`config.mk`:
```
export PLATFORM = ihp-sg13g2
export DESIGN_NAME = mem_stage_ctrl_flat
export DESIGN_NICKNAME = d
export VERILOG_FILES = /design/src/rtl/mem_stage_if.sv /design/src/rtl/mem_stage_ctrl.sv /design/src/flat_wrapper.sv
export SDC_FILE = /design/constraint.sdc
export NUM_CORES = 1
export LEC_CHECK = 0
export ABC_AREA = 1
export BUFFER_PORTS_ARGS = -buffer_cell sg13g2_buf_2
export CAP_MARGIN = 20
export CORE_ASPECT_RATIO = 1.75
export CORE_MARGIN = 35
export CORE_UTILIZATION = 42
export CTS_CLUSTER_SIZE = 7
export DETAILED_ROUTE_END_ITERATION = 6
export GPL_TIMING_DRIVEN = 0
export PLACE_DENSITY = 0.81
export SLEW_MARGIN = 10
export SYNTH_ARGS = -nofsm -noshare
export SYNTH_HDL_FRONTEND = slang
export SYNTH_SLANG_ARGS = --single-unit
```
`constraint.sdc`:
```
create_clock -name clk -period 1.21 [get_ports clk]
set_input_delay 0.0605 -clock clk [delete_from_list [all_inputs] [get_ports clk]]
set_output_delay 0.0605 -clock clk [all_outputs]
set_load 0.005 [all_outputs]
```
`src/rtl/mem_stage_if.sv`:
```
// Memory-stage bundle: pipeline request/response on one side, 16-bit SRAM bus on the other.
// The master modport is the environment (pipeline + SRAM); the slave modport is the controller.
interface mem_stage_if #(
  parameter int BIT_NUMBER = 32
);
  logic                  mem_r_en;
  logic                  mem_w_en;
  logic [BIT_NUMBER-1:0] address;
  logic [BIT_NUMBER-1:0] st_val;
  logic                  ready;
  logic [BIT_NUMBER-1:0] rd_data;
  logic [17:0]           sram_addr;
  logic [15:0]           sram_dq_out;
  logic                  sram_dq_oe;
  logic                  sram_we_n;
  logic [15:0]           sram_dq_in;
  logic [1:0]            dbg_state;

  // Handshake: ready is the only flow control. While a request is held and
  // ready=0 the pipeline is frozen and mem_r_en/mem_w_en/address/st_val must
  // stay stable; the access is complete in the cycle where ready=1 (rd_data valid).
  modport master (
    output mem_r_en, mem_w_en, address, st_val, sram_dq_in,
    input  ready, rd_data, sram_addr, sram_dq_out, sram_dq_oe, sram_we_n, dbg_state
  );

  modport slave (
    input  mem_r_en, mem_w_en, address, st_val, sram_dq_in,
    output ready, rd_data, sram_addr, sram_dq_out, sram_dq_oe, sram_we_n, dbg_state
  );
endinterface

```
`src/rtl/mem_stage_ctrl.sv`:
```
// Memory-stage controller: splits each 32-bit load/store into two timed 16-bit SRAM
// accesses and stalls the pipeline (ready=0) until the word is done.
module mem_stage_ctrl #(
  parameter int BIT_NUMBER  = 32,
  parameter int ADDR_OFFSET = 1024,
  parameter int WAIT_CYCLES = 2
) (
  input  logic       clk,
  input  logic       rst,
  mem_stage_if.slave bus
);

  typedef enum logic [1:0] {
    IDLE = 2'd0,
    LOW  = 2'd1,
    HIGH = 2'd2,
    DONE = 2'd3
  } state_t;

  localparam logic [3:0]            CNT_LAST    = 4'(WAIT_CYCLES - 1);
  localparam logic [BIT_NUMBER-1:0] OFFSET_BASE = BIT_NUMBER'(ADDR_OFFSET);

  state_t                state, state_nxt;
  logic [3:0]            cnt, cnt_nxt;
  logic [15:0]           low_half;
  logic [BIT_NUMBER-1:0] rd_q;
  logic                  req;
  logic                  is_store;
  logic                  is_load;
  logic                  term;
  logic [BIT_NUMBER-1:0] offset;
  logic [16:0]           word;
  logic                  unused_offset_bits;

  // A simultaneous read+write request is treated as a store only.
  assign req      = bus.mem_r_en | bus.mem_w_en;
  assign is_store = bus.mem_w_en;
  assign is_load  = bus.mem_r_en & ~bus.mem_w_en;
  assign term     = (cnt == CNT_LAST);

  assign offset             = bus.address - OFFSET_BASE;
  assign word               = offset[18:2];
  assign unused_offset_bits = ^{offset[BIT_NUMBER-1:19], offset[1:0]};

  always_ff @(posedge clk or posedge rst) begin
    if (rst) begin
      state    <= IDLE;
      cnt      <= '0;
      low_half <= '0;
      rd_q     <= '0;
    end else begin
      state <= state_nxt;
      cnt   <= cnt_nxt;
      if (state == LOW && term && is_load) begin
        low_half <= bus.sram_dq_in;
      end
      if (state == HIGH && term && is_load) begin
        rd_q <= BIT_NUMBER'({bus.sram_dq_in, low_half});
      end
    end
  end

  always_comb begin
    state_nxt = state;
    cnt_nxt   = cnt;
    case (state)
      IDLE: begin
        if (req) begin
          state_nxt = LOW;
          cnt_nxt   = '0;
        end
      end
      LOW: begin
        if (term) begin
          state_nxt = HIGH;
          cnt_nxt   = '0;
        end else begin
          cnt_nxt = cnt + 4'd1;
        end
      end
      HIGH: begin
        if (term) begin
          state_nxt = DONE;
          cnt_nxt   = '0;
        end else begin
          cnt_nxt = cnt + 4'd1;
        end
      end
      // The pipeline advances on the DONE edge, so never relaunch from here.
      DONE: begin
        state_nxt = IDLE;
        cnt_nxt   = '0;
      end
      default: begin
        state_nxt = IDLE;
        cnt_nxt   = '0;
      end
    endcase
  end

  always_comb begin
    bus.ready       = ~req | (state == DONE);
    bus.sram_addr   = '0;
    bus.sram_we_n   = 1'b1;
    bus.sram_dq_oe  = 1'b0;
    bus.sram_dq_out = '0;
    if (state == LOW || state == HIGH) begin
      bus.sram_addr = {word, (state == HIGH)};
      if (is_store) begin
        bus.sram_we_n   = 1'b0;
        bus.sram_dq_oe  = 1'b1;
        bus.sram_dq_out = (state == HIGH) ? bus.st_val[31:16] : bus.st_val[15:0];
      end
    end
  end

  assign bus.rd_data   = rd_q;
  assign bus.dbg_state = state;

endmodule

```
`src/flat_wrapper.sv`:
```
// flat-port wrapper written by rule: the top's interface ports become plain ports
module mem_stage_ctrl_flat 
#(
  parameter int BIT_NUMBER  = 32,
  parameter int ADDR_OFFSET = 1024,
  parameter int WAIT_CYCLES = 2
)
  (clk, rst, bus_mem_r_en, bus_mem_w_en, bus_address, bus_st_val, bus_sram_dq_in, bus_ready, bus_rd_data, bus_sram_addr, bus_sram_dq_out, bus_sram_dq_oe, bus_sram_we_n, bus_dbg_state);
  mem_stage_if #(.BIT_NUMBER(BIT_NUMBER)) bus_i ();
  input  logic clk;
  input  logic rst;
  input wire logic [$bits(bus_i.mem_r_en)-1:0] bus_mem_r_en;
  input wire logic [$bits(bus_i.mem_w_en)-1:0] bus_mem_w_en;
  input wire logic [$bits(bus_i.address)-1:0] bus_address;
  input wire logic [$bits(bus_i.st_val)-1:0] bus_st_val;
  input wire logic [$bits(bus_i.sram_dq_in)-1:0] bus_sram_dq_in;
  output wire logic [$bits(bus_i.ready)-1:0] bus_ready;
  output wire logic [$bits(bus_i.rd_data)-1:0] bus_rd_data;
  output wire logic [$bits(bus_i.sram_addr)-1:0] bus_sram_addr;
  output wire logic [$bits(bus_i.sram_dq_out)-1:0] bus_sram_dq_out;
  output wire logic [$bits(bus_i.sram_dq_oe)-1:0] bus_sram_dq_oe;
  output wire logic [$bits(bus_i.sram_we_n)-1:0] bus_sram_we_n;
  output wire logic [$bits(bus_i.dbg_state)-1:0] bus_dbg_state;
  assign bus_i.mem_r_en = bus_mem_r_en;
  assign bus_i.mem_w_en = bus_mem_w_en;
  assign bus_i.address = bus_address;
  assign bus_i.st_val = bus_st_val;
  assign bus_i.sram_dq_in = bus_sram_dq_in;
  assign bus_ready = bus_i.ready;
  assign bus_rd_data = bus_i.rd_data;
  assign bus_sram_addr = bus_i.sram_addr;
  assign bus_sram_dq_out = bus_i.sram_dq_out;
  assign bus_sram_dq_oe = bus_i.sram_dq_oe;
  assign bus_sram_we_n = bus_i.sram_we_n;
  assign bus_dbg_state = bus_i.dbg_state;
  mem_stage_ctrl #(.BIT_NUMBER(BIT_NUMBER), .ADDR_OFFSET(ADDR_OFFSET), .WAIT_CYCLES(WAIT_CYCLES)) u_core (.clk(clk), .rst(rst), .bus(bus_i));
endmodule
```
==> flow_metrics.tcl, run 1 <==
set metrics [dict create \
    layout_commonest_cell "buf_2" \
    period_minus_slack_ps 1180 \
    synthCells 321 \
    fin_crit_sh_pct 97.2 \
    core_area_sq_um 11300 \
    yosys-top-cells-area "dfrbpq_1, nand2_1, o21ai_1, inv_1, a21oi_1" \
    numCtsBuffers 9 \
    ctsRootBufferMaster "buf_8" \
    p_leak_nw 322 \
    die_y_um 213 \
    path_cells "buf_1 > nor2_2 > nor2_2 > buf_2 > buf_8 > buf_4 > buf_8 > nor2b_1 > buf_2" \
    cpMaxStageDelayCell "dfrbpq_2" \
    postLayoutCellArea_sq_um 6950 \
    timing.critical_path.buf_inv 6 \
    yosys.area.top_type "dfrbpq_1" \
    tns_ps 0 \
    drv_fanout 0 \
    rows 37 \
    seq_area_frac_synth_pct 54.2 \
    ys.warnings.count 1 \
    setup_viol 0 \
    place_area_sq_um 6320 \
    power.switching_w 0.00163 \
    worstPathRequired_ps 1150 \
    synth_top_area_share_pct 54.2 \
    critPathLaunchType "register" \
    worstRegToRegCells 9 \
    first_pass_iters 4 \
    vias_per_cell 5.44 \
    area_growth_pct 42.2 \
    critical_path_class "reg2out" \
    syn_avg_cell_area_sq_um 15.2 \
    place_inst 484 \
    diodes 0 \
    hold_depth 3 \
    end_kind "output port" \
    vdd_drop_max_mv 11.4 \
    instances_no_fill 511 \
    syn_nets 405 \
    comb_power_share_pct 31.2 \
    portBuffers 139 \
    seqPwrFrac_pct 53.8 \
    skew_ps 5.06 \
    clkLatencyLatePin_ps 170 \
    drcViolationCount 0 \
    r2r_end "u_core.bus.rd_data[1]" \
    clock_sinks 54 \
    slew_viol_final 0 \
    power_density_nw_per_um2 926 \
    drtAntennaViolNets 0 \
    die_x_um 152 \
    status "finished, final reports clean" \
    final_cell_mix "buf_2, nand2_1, o21ai_1" \
    drive_gt1_share_pct 39.3 \
    p_int_w 0.00481 \
    drt-initial-drc-count 250 \
    max_stage_delay_ps 200 \
    clock_path_buffers 2 \
    grt_max_degree 11 \
    grt_use_total_pct 6.16 \
    htreeDepth 3 \
    final_net_count 595 \
    wl_metal2_um 8950 \
    clkPwrFrac_pct 15.0 \
    grt_pass1_vias 2704 \
    netlist_area_sq_um 4880 \
    timing.hold.ws_ps 78.0 \
    rrSetupSlack_ps 40 \
    ios 155 \
    startpoint "u_core.bus.dbg_state[1]" \
    well_tap_count 0 \
    antenna_found_initial 0 \
    min-delay-start "bus_sram_dq_in[15]" \
    worstMarginPinSlew_ps 233 \
    routed-wl-metal3_um 6070 \
    hold_viol 0 \
    place_congestion 0.601 \
    p_total_w 0.00643 \
    fmax_mhz 850 \
    vias 2780 \
    detail_route.wirelength_um 15400 \
    start_util_pct 43.1 \
    ys_ff_latch 54 \
    cts_tree "done" \
    maxCapViolCount 0 \
    p_sw_share_pct 25.3 \
    path_delay_family "buffers and inverters" \
    drt-wirelength-per-cell_um 30.2 \
    critPathMaxFanout 8 \
    crit_arrival_ps 1120 \
    ys_types 22 \
    dieArea_sq_um 32200 \
    hpwlAfterDp_um 13100 \
    grt_pass1_wl_um 21200 \
    clkTransAtPathRegs_ps 30 \
    holdPathEnd "u_core.low_half[15]" \
    r2r-start "u_core.bus.dbg_state[1]" \
    metal4_length_um 402 \
    hold_class "in2reg" \
    grt.overflow.total 0 \
    relSlewSlack_pct 90.7 \
]
[metal layers]
metal	part of all wire, %	global-route usage (%)	up-vias
Metal1	-	-	1444
Metal2	58	16.6	1268
Metal3	39	8.74	68
Metal4	2.6	0.235	0
Metal5	0	0	-
[flip-flops by register name, indices dropped and copies added, names as in the netlist]
signal / cells
u_core.bus.rd_data: 32
u_core.bus.dbg_state: 2
u_core.low_half: 16
u_core.cnt: 4
[power groups by stage]
stage | registers, W | clock network, W | logic, W
after floorplan | 0.00344 | 0 | 0.000775
after global placement | 0.00345 | 0 | 0.00159
after detailed placement | 0.00347 | 0 | 0.00168
after CTS | 0.00346 | 0.000972 | 0.00178
after global routing | 0.00350 | 0.00104 | 0.00221
final | 0.00346 | 0.000965 | 0.00201
[tightest hold or removal path: cells and delay by family]
family          cells  cell delay [ps]
compound gates      1               60
buf+inv             2              100
[worst max-delay path by stage]
stage                        endpoint  depth (start not counted)
2_1_floorplan   u_core.bus.rd_data[0]                          7
5_1_grt              bus_sram_addr[6]                          9
3_5_place_dp   u_core.bus.rd_data[24]                          8
6_report             bus_sram_addr[6]                          9
3_3_place_gp       bus_sram_dq_out[6]                          8
4_1_cts        u_core.bus.rd_data[21]                          9
[kinds of logic (layout without fill, tap and decap cells)]
kind of cell / count (synthesis) / count (layout) / synth area share (%)
buf+inv: 66 / 256 / 11.1
flops: 54 / 54 / 54.2
xor+xnor: 2 / 2 / 0.594
simple gates: 119 / 119 / 19.1
compound gates: 80 / 80 / 15.0
[per-stage QoR]
| step | util [%] | setup WS, ps |
|---|---|---|
| CTS | 58.8 | 0.790 |
| detailed placement | 55.7 | -270 |
| global route | 61.2 | -32.3 |
| floorplan | - | 263 |
| finish | 61.2 | 33.6 |
| global placement | 54.2 | 171 |
[final cells by class]
| cell class | count | area [sq um] |
|---|---|---|
| Fill cell | 627 | 4400 |
| Sequential cell | 54 | 2650 |
| Timing Repair Buffer | 179 | 1770 |
| Multi-Input combinational cell | 201 | 1710 |
| Buffer | 17 | 303 |
| Inverter | 49 | 285 |
| Clock buffer | 9 | 212 |
| Clock inverter | 2 | 10.9 |
[what timing repair did]
item                       CTS  global route
setup buffers                4            11
pin swaps                    1            10
hold buffers                 0             0
setup endpoints to repair   51            62
resized for setup           31            27
[synthesized netlist by cell type]
cell      instances
nand2_1          90
dfrbpq_1         54
o21ai_1          52
inv_1            46
a21oi_1          26
nor2_1            8
nor2b_1           8
buf_4             6
buf_8             6
nand3_1           4
buf_2             3
inv_2             3
nand4_1           3
a21o_1            2
buf_1             2
nor2_2            2
and3_1            1
nor3_1            1
nor3_2            1
nor4_2            1
xnor2_1           1
xor2_1            1
(Power assumes the default switching activity.)
==> inputs of run 2 (changes only) <==
--- a/config.mk
+++ b/config.mk
@@ -10,11 +10,12 @@
 export CAP_MARGIN = 20
 export CORE_ASPECT_RATIO = 1.75
 export CORE_MARGIN = 35
-export CORE_UTILIZATION = 42
+export CORE_UTILIZATION = 43
+export CTS_BUF_LIST = sg13g2_buf_8
 export CTS_CLUSTER_SIZE = 7
 export DETAILED_ROUTE_END_ITERATION = 6
 export GPL_TIMING_DRIVEN = 0
-export PLACE_DENSITY = 0.81
+export PLACE_DENSITY = 0.83
 export SLEW_MARGIN = 10
 export SYNTH_ARGS = -nofsm -noshare
 export SYNTH_HDL_FRONTEND = slang
==> flow_metrics.tcl, run 2 (synthesized netlist as in run 1, its figures left out) <==
set metrics [dict create \
    status "finished, final reports clean" \
    setup_viol 0 \
    p_leak_nw 304 \
    dieArea_sq_um 31800 \
    hold_class "in2reg" \
    rrSetupSlack_ps 30 \
    timing.hold.ws_ps 82.6 \
    postLayoutCellArea_sq_um 6990 \
    clkLatencyLatePin_ps 170 \
    grt.overflow.total 0 \
    drv_fanout 0 \
    routed-wl-metal3_um 5660 \
    layout_commonest_cell "buf_2" \
    largest_reg_flops 32 \
    drive_gt1_share_pct 39.4 \
    multiInputGateArea_sq_um 1720 \
    diodes 0 \
    fmax_mhz 851 \
    grt_max_degree 9 \
    seq_area_sq_um 2650 \
    detail_route.wirelength_um 15700 \
    crit_arrival_ps 1210 \
    final_cell_mix "buf_2, nand2_1, o21ai_1" \
    r2r_end "u_core.low_half[2]" \
    first_pass_iters 4 \
    place_area_sq_um 6330 \
    maxCapViolCount 0 \
    start_util_pct 44.8 \
    vias 2763 \
    power_density_nw_per_um2 912 \
    drcViolationCount 0 \
    rsz0062_at_grt "true" \
    vias_per_cell 5.44 \
    relSlewSlack_pct 89.5 \
    pre_cts_ws_ps -262 \
    well_tap_count 0 \
    n_fill_cell 540 \
    worstRegToRegCells 7 \
    numCtsBuffers 9 \
    critPathMaxFanout 8 \
    drt-wirelength-per-cell_um 30.9 \
    fin_crit_sh_pct 97.1 \
    hold_viol 0 \
    area_growth_pct 43.1 \
    die_x_um 151 \
    holdPathEnd "u_core.low_half[8]" \
    grt_use_total_pct 6.44 \
    clkTransAtPathRegs_ps 30 \
    drt-initial-drc-count 185 \
    htreeDepth 3 \
    critical_path_class "reg2reg" \
    die_y_um 211 \
    r2r-start "u_core.cnt[1]" \
    final_net_count 592 \
    vdd_drop_max_mv 11.7 \
    min-delay-start "bus_sram_dq_in[8]" \
    antenna_found_initial 0 \
    critPathLaunchType "register" \
    fin_ws_ps 34.6 \
    clock_path_buffers 2 \
    place_congestion 0.575 \
    hold_depth 3 \
    grt_pass1_wl_um 21200 \
    core_area_sq_um 10900 \
    drtAntennaViolNets 0 \
    period_minus_slack_ps 1180 \
    portBuffers 139 \
    utilization_pct 64.1 \
    clock_sinks 54 \
    wl_metal2_um 9660 \
    grt_pass1_vias 2613 \
    rows 36 \
    end_kind "register" \
    worstPathRequired_ps 1250 \
    slew_viol_final 0 \
    ctsRootBufferMaster "buf_8" \
    p_total_w 0.00637 \
    ios 155 \
    skew_ps 1.80 \
    metal4_length_um 387 \
    worstMarginPinSlew_ps 263 \
    cts_tree "done" \
    hpwlAfterDp_um 13300 \
]
## run 2: cell count changes in the layout (fill, tap and decap cells not counted), moves of 2 or more
cell | previous run | this run
buf_4 | 15 | 10
buf_16 | 1 | 4
buf_2 | 143 | 145
buf_8 | 24 | 22
a21oi_1 | 25 | 23
inv_2 | 4 | 2
a21oi_2 | 1 | 3
## run 2: cell type report
cell class,instances,area share (%)
multi-input cells,201,24.7
repair buffers,176,25.5
clock buffers,9,3.04
clock inverters,2,0.156
flip-flops and latches,54,38.0
inverters,49,4.10
plain buffers,17,4.54
## run 2: layer usage
metal | up-vias | share of wire [%] | GRT usage (%)
Metal5 | - | 0 | 0
Metal4 | 0 | 2.5 | 0.236
Metal3 | 59 | 36 | 8.15
Metal2 | 1266 | 62 | 18.4
Metal1 | 1438 | - | -
## run 2: where the power goes
part           total [W]  switching (W)  internal [W]
combinational    0.00194        0.00100      0.000942
sequential       0.00346       0.000206       0.00326
clock           0.000963       0.000411      0.000552
total            0.00637        0.00162       0.00475
## run 2: critical path, stage by stage (launching register included)
cell and delay, ps:
dfrbpq_2 200, nor4_2 180, buf_2 130, nand4_1 110
buf_2 130, buf_4 90, buf_8 90, o21ai_1 110
## run 2: stage by stage
stage          TNS [ps]  instances
5_1_grt            -330        508
4_1_cts               0        501
6_report              0        508
3_5_place_dp      -6800        485
3_3_place_gp          0        460
2_1_floorplan         0        321
## run 2: timing repair
item	4_1_cts	5_1_grt
setup buffers	5	7
pin swaps	5	7
hold buffers	0	0
gates resized for setup	36	24
endpoints found under the setup margin	69	63
## run 2: worst max-delay path by stage
stage | start | to | slack, ps | cells past startpoint
floorplan | u_core.bus.dbg_state[1] | u_core.bus.rd_data[0] | 260 | 7
global placement | u_core.bus.dbg_state[1] | u_core.bus.rd_data[25] | 160 | 7
detailed placement | u_core.cnt[0] | u_core.bus.rd_data[25] | -260 | 8
CTS | u_core.cnt[0] | u_core.bus.rd_data[16] | 0.02 | 9
global route | u_core.bus.dbg_state[1] | u_core.bus.rd_data[23] | -30 | 9
finish | u_core.cnt[1] | u_core.low_half[2] | 30 | 7
==> inputs of run 3 (changes only) <==
==> constraint.sdc (replaced) <==
create_clock -name clk -period 1.21 [get_ports clk]
set_input_delay 0.0605 -clock clk [delete_from_list [all_inputs] [get_ports clk]]
set_output_delay 0.0605 -clock clk [all_outputs]
set_load 0.05 [all_outputs]
==> flow_metrics.tcl, run 3 (synthesized netlist as in run 1, its figures left out) <==
set metrics [dict create \
    slew_viol_final 0 \
    dieArea_sq_um 31800 \
    rsz0062_at_grt "true" \
    numCtsBuffers 9 \
    end_kind "register" \
    tns_ps 0 \
    ctsRootBufferMaster "buf_8" \
    drt-wirelength-per-cell_um 32.5 \
    final_net_count 605 \
    grt.overflow.total 0 \
    hold_depth 3 \
    setup_viol 0 \
    max_stage_delay_ps 220 \
    drcViolationCount 0 \
    crit_arrival_ps 1240 \
    clock_sinks 54 \
    rrSetupSlack_ps 5 \
    area_growth_pct 58.5 \
    worstMarginPinSlew_ps 245 \
    layout_commonest_cell "buf_2" \
    critical_path_class "reg2reg" \
    drtAntennaViolNets 0 \
    diodes 0 \
    hpwlAfterDp_um 13300 \
    multiInputGateArea_sq_um 1850 \
    n_fill_cell 468 \
    rows 36 \
    final_cell_mix "buf_2, nand2_1, o21ai_1" \
    min-delay-start "bus_sram_dq_in[8]" \
    die_y_um 211 \
    maxCapViolCount 0 \
    r2r_end "u_core.bus.rd_data[1]" \
    grt_use_metal3_pct 11.1 \
    grt_use_total_pct 6.63 \
    clock_path_buffers 2 \
    status "finished, final reports clean" \
    fin_crit_sh_pct 99.5 \
    portBuffers 139 \
    detail_route.wirelength_um 17100 \
    grt_pass1_vias 2778 \
    start_util_pct 44.8 \
    pre_cts_ws_ps -440 \
    p_total_w 0.00807 \
    vias_per_cell 5.54 \
    htreeDepth 3 \
    core_area_sq_um 10900 \
    vias 2915 \
    drive_gt1_share_pct 44.3 \
    power_density_nw_per_um2 1040 \
    path_delay_family "buffers and inverters" \
    path_cells "nor4_2 > buf_1 > nand4_1 > buf_4 > buf_16 > buf_16 > buf_16 > o21ai_1" \
    fin_ws_ps 5.45 \
    cts_tree "done" \
    ios 155 \
    cpMaxStageDelayCell "nor4_2" \
    well_tap_count 0 \
    worstPathRequired_ps 1250 \
    first_pass_iters 5 \
    grt_max_degree 9 \
    p_leak_nw 279 \
    seq_area_sq_um 2650 \
    die_x_um 151 \
    utilization_pct 71.0 \
    drv_fanout 0 \
    hold_class "in2reg" \
    crit_top_cell "buf_16" \
    timing.critical_path.buf_inv 5 \
    critPathMaxFanout 8 \
    place_congestion 0.639 \
    critPathLaunchType "register" \
    drt-initial-drc-count 131 \
    worstRegToRegCells 8 \
    skew_ps 3.29 \
    clkLatencyLatePin_ps 170 \
    period_minus_slack_ps 1200 \
    startpoint "u_core.cnt[1]" \
    grt_pass1_wl_um 22400 \
    grt_use_metal4_pct 0 \
    hold_viol 0 \
    hold_buffers 0 \
    grtUsagemetal2_pct 15.8 \
    fmax_mhz 830 \
    relSlewSlack_pct 90.2 \
    clkTransAtPathRegs_ps 30 \
    grt.busiest_layer "Metal2" \
    antenna_found_initial 0 \
    r2r-start "u_core.cnt[1]" \
    holdPathEnd "u_core.low_half[8]" \
    largest_reg_flops 32 \
    vdd_drop_max_mv 7.74 \
]
-- run 3: cell types whose count changed in the layout (fill, tap and decap cells not counted), sizes merged --
| cell | before | now |
|---|---|---|
| buf | 202 | 215 |
| inv | 51 | 56 |
-- run 3: worst reg2reg max path, delay by kind of cell, from the launching register on --
| kind | cells | stage delay (ps) |
|---|---|---|
| simple gates | 2 | 310 |
| flops | 1 | 190 |
| buf+inv | 5 | 480 |
| compound gates | 1 | 100 |
-- run 3: routing by layer --
| metal | vias to the layer above | wire length [um] | part of all wire, % |
|---|---|---|---|
| Metal4 | 0 | 309 | 1.8 |
| Metal3 | 60 | 8280 | 48 |
| Metal2 | 1385 | 8520 | 50 |
| Metal1 | 1470 | - | - |
| Metal5 | - | 0 | 0 |
-- run 3: report_power, final --
group,internal (W),switching (W)
Combinational,0.00134,0.00228
Sequential,0.00326,0.000210
Clock,0.000565,0.000423
Total,0.00516,0.00291
-- run 3: worst max path at each step --
stage                                         to  slack (ps)  cells after the start
after floorplan               bus_sram_dq_out[0]         -20                      6
after global placement          bus_sram_addr[4]         140                      7
after detailed placement  u_core.bus.rd_data[29]        -440                     10
after CTS                 u_core.bus.rd_data[29]           2                     10
after global routing       u_core.bus.rd_data[1]         -40                      9
final                      u_core.bus.rd_data[1]           5                      8
-- run 3: final cells by class --
| class | instances | share of cell area [%] |
|---|---|---|
| Clock buffer | 9 | 2.74 |
| Inverter | 49 | 3.66 |
| Clock inverter | 7 | 0.492 |
| Multi-Input combinational cell | 201 | 23.8 |
| Timing Repair Buffer | 189 | 29.5 |
| Buffer | 17 | 5.46 |
| Sequential cell | 54 | 34.3 |
-- run 3: stage by stage --
step | hold WS (ps) | area, sq um | std cells
after global routing | 69.7 | 7740 | 526
after detailed placement | 258 | 6400 | 485
after CTS | 65.8 | 7210 | 509
after global placement | 255 | 6220 | 460
final | 80.1 | 7740 | 526
after floorplan | 184 | 4960 | 321
-- run 3: what timing repair did --
item	in CTS	in global routing
setup buffers	8	17
pin swaps	7	19
endpoints found under the setup margin	76	62
cloned	0	0
hold endpoints to repair	0	0
gates resized for setup	86	43
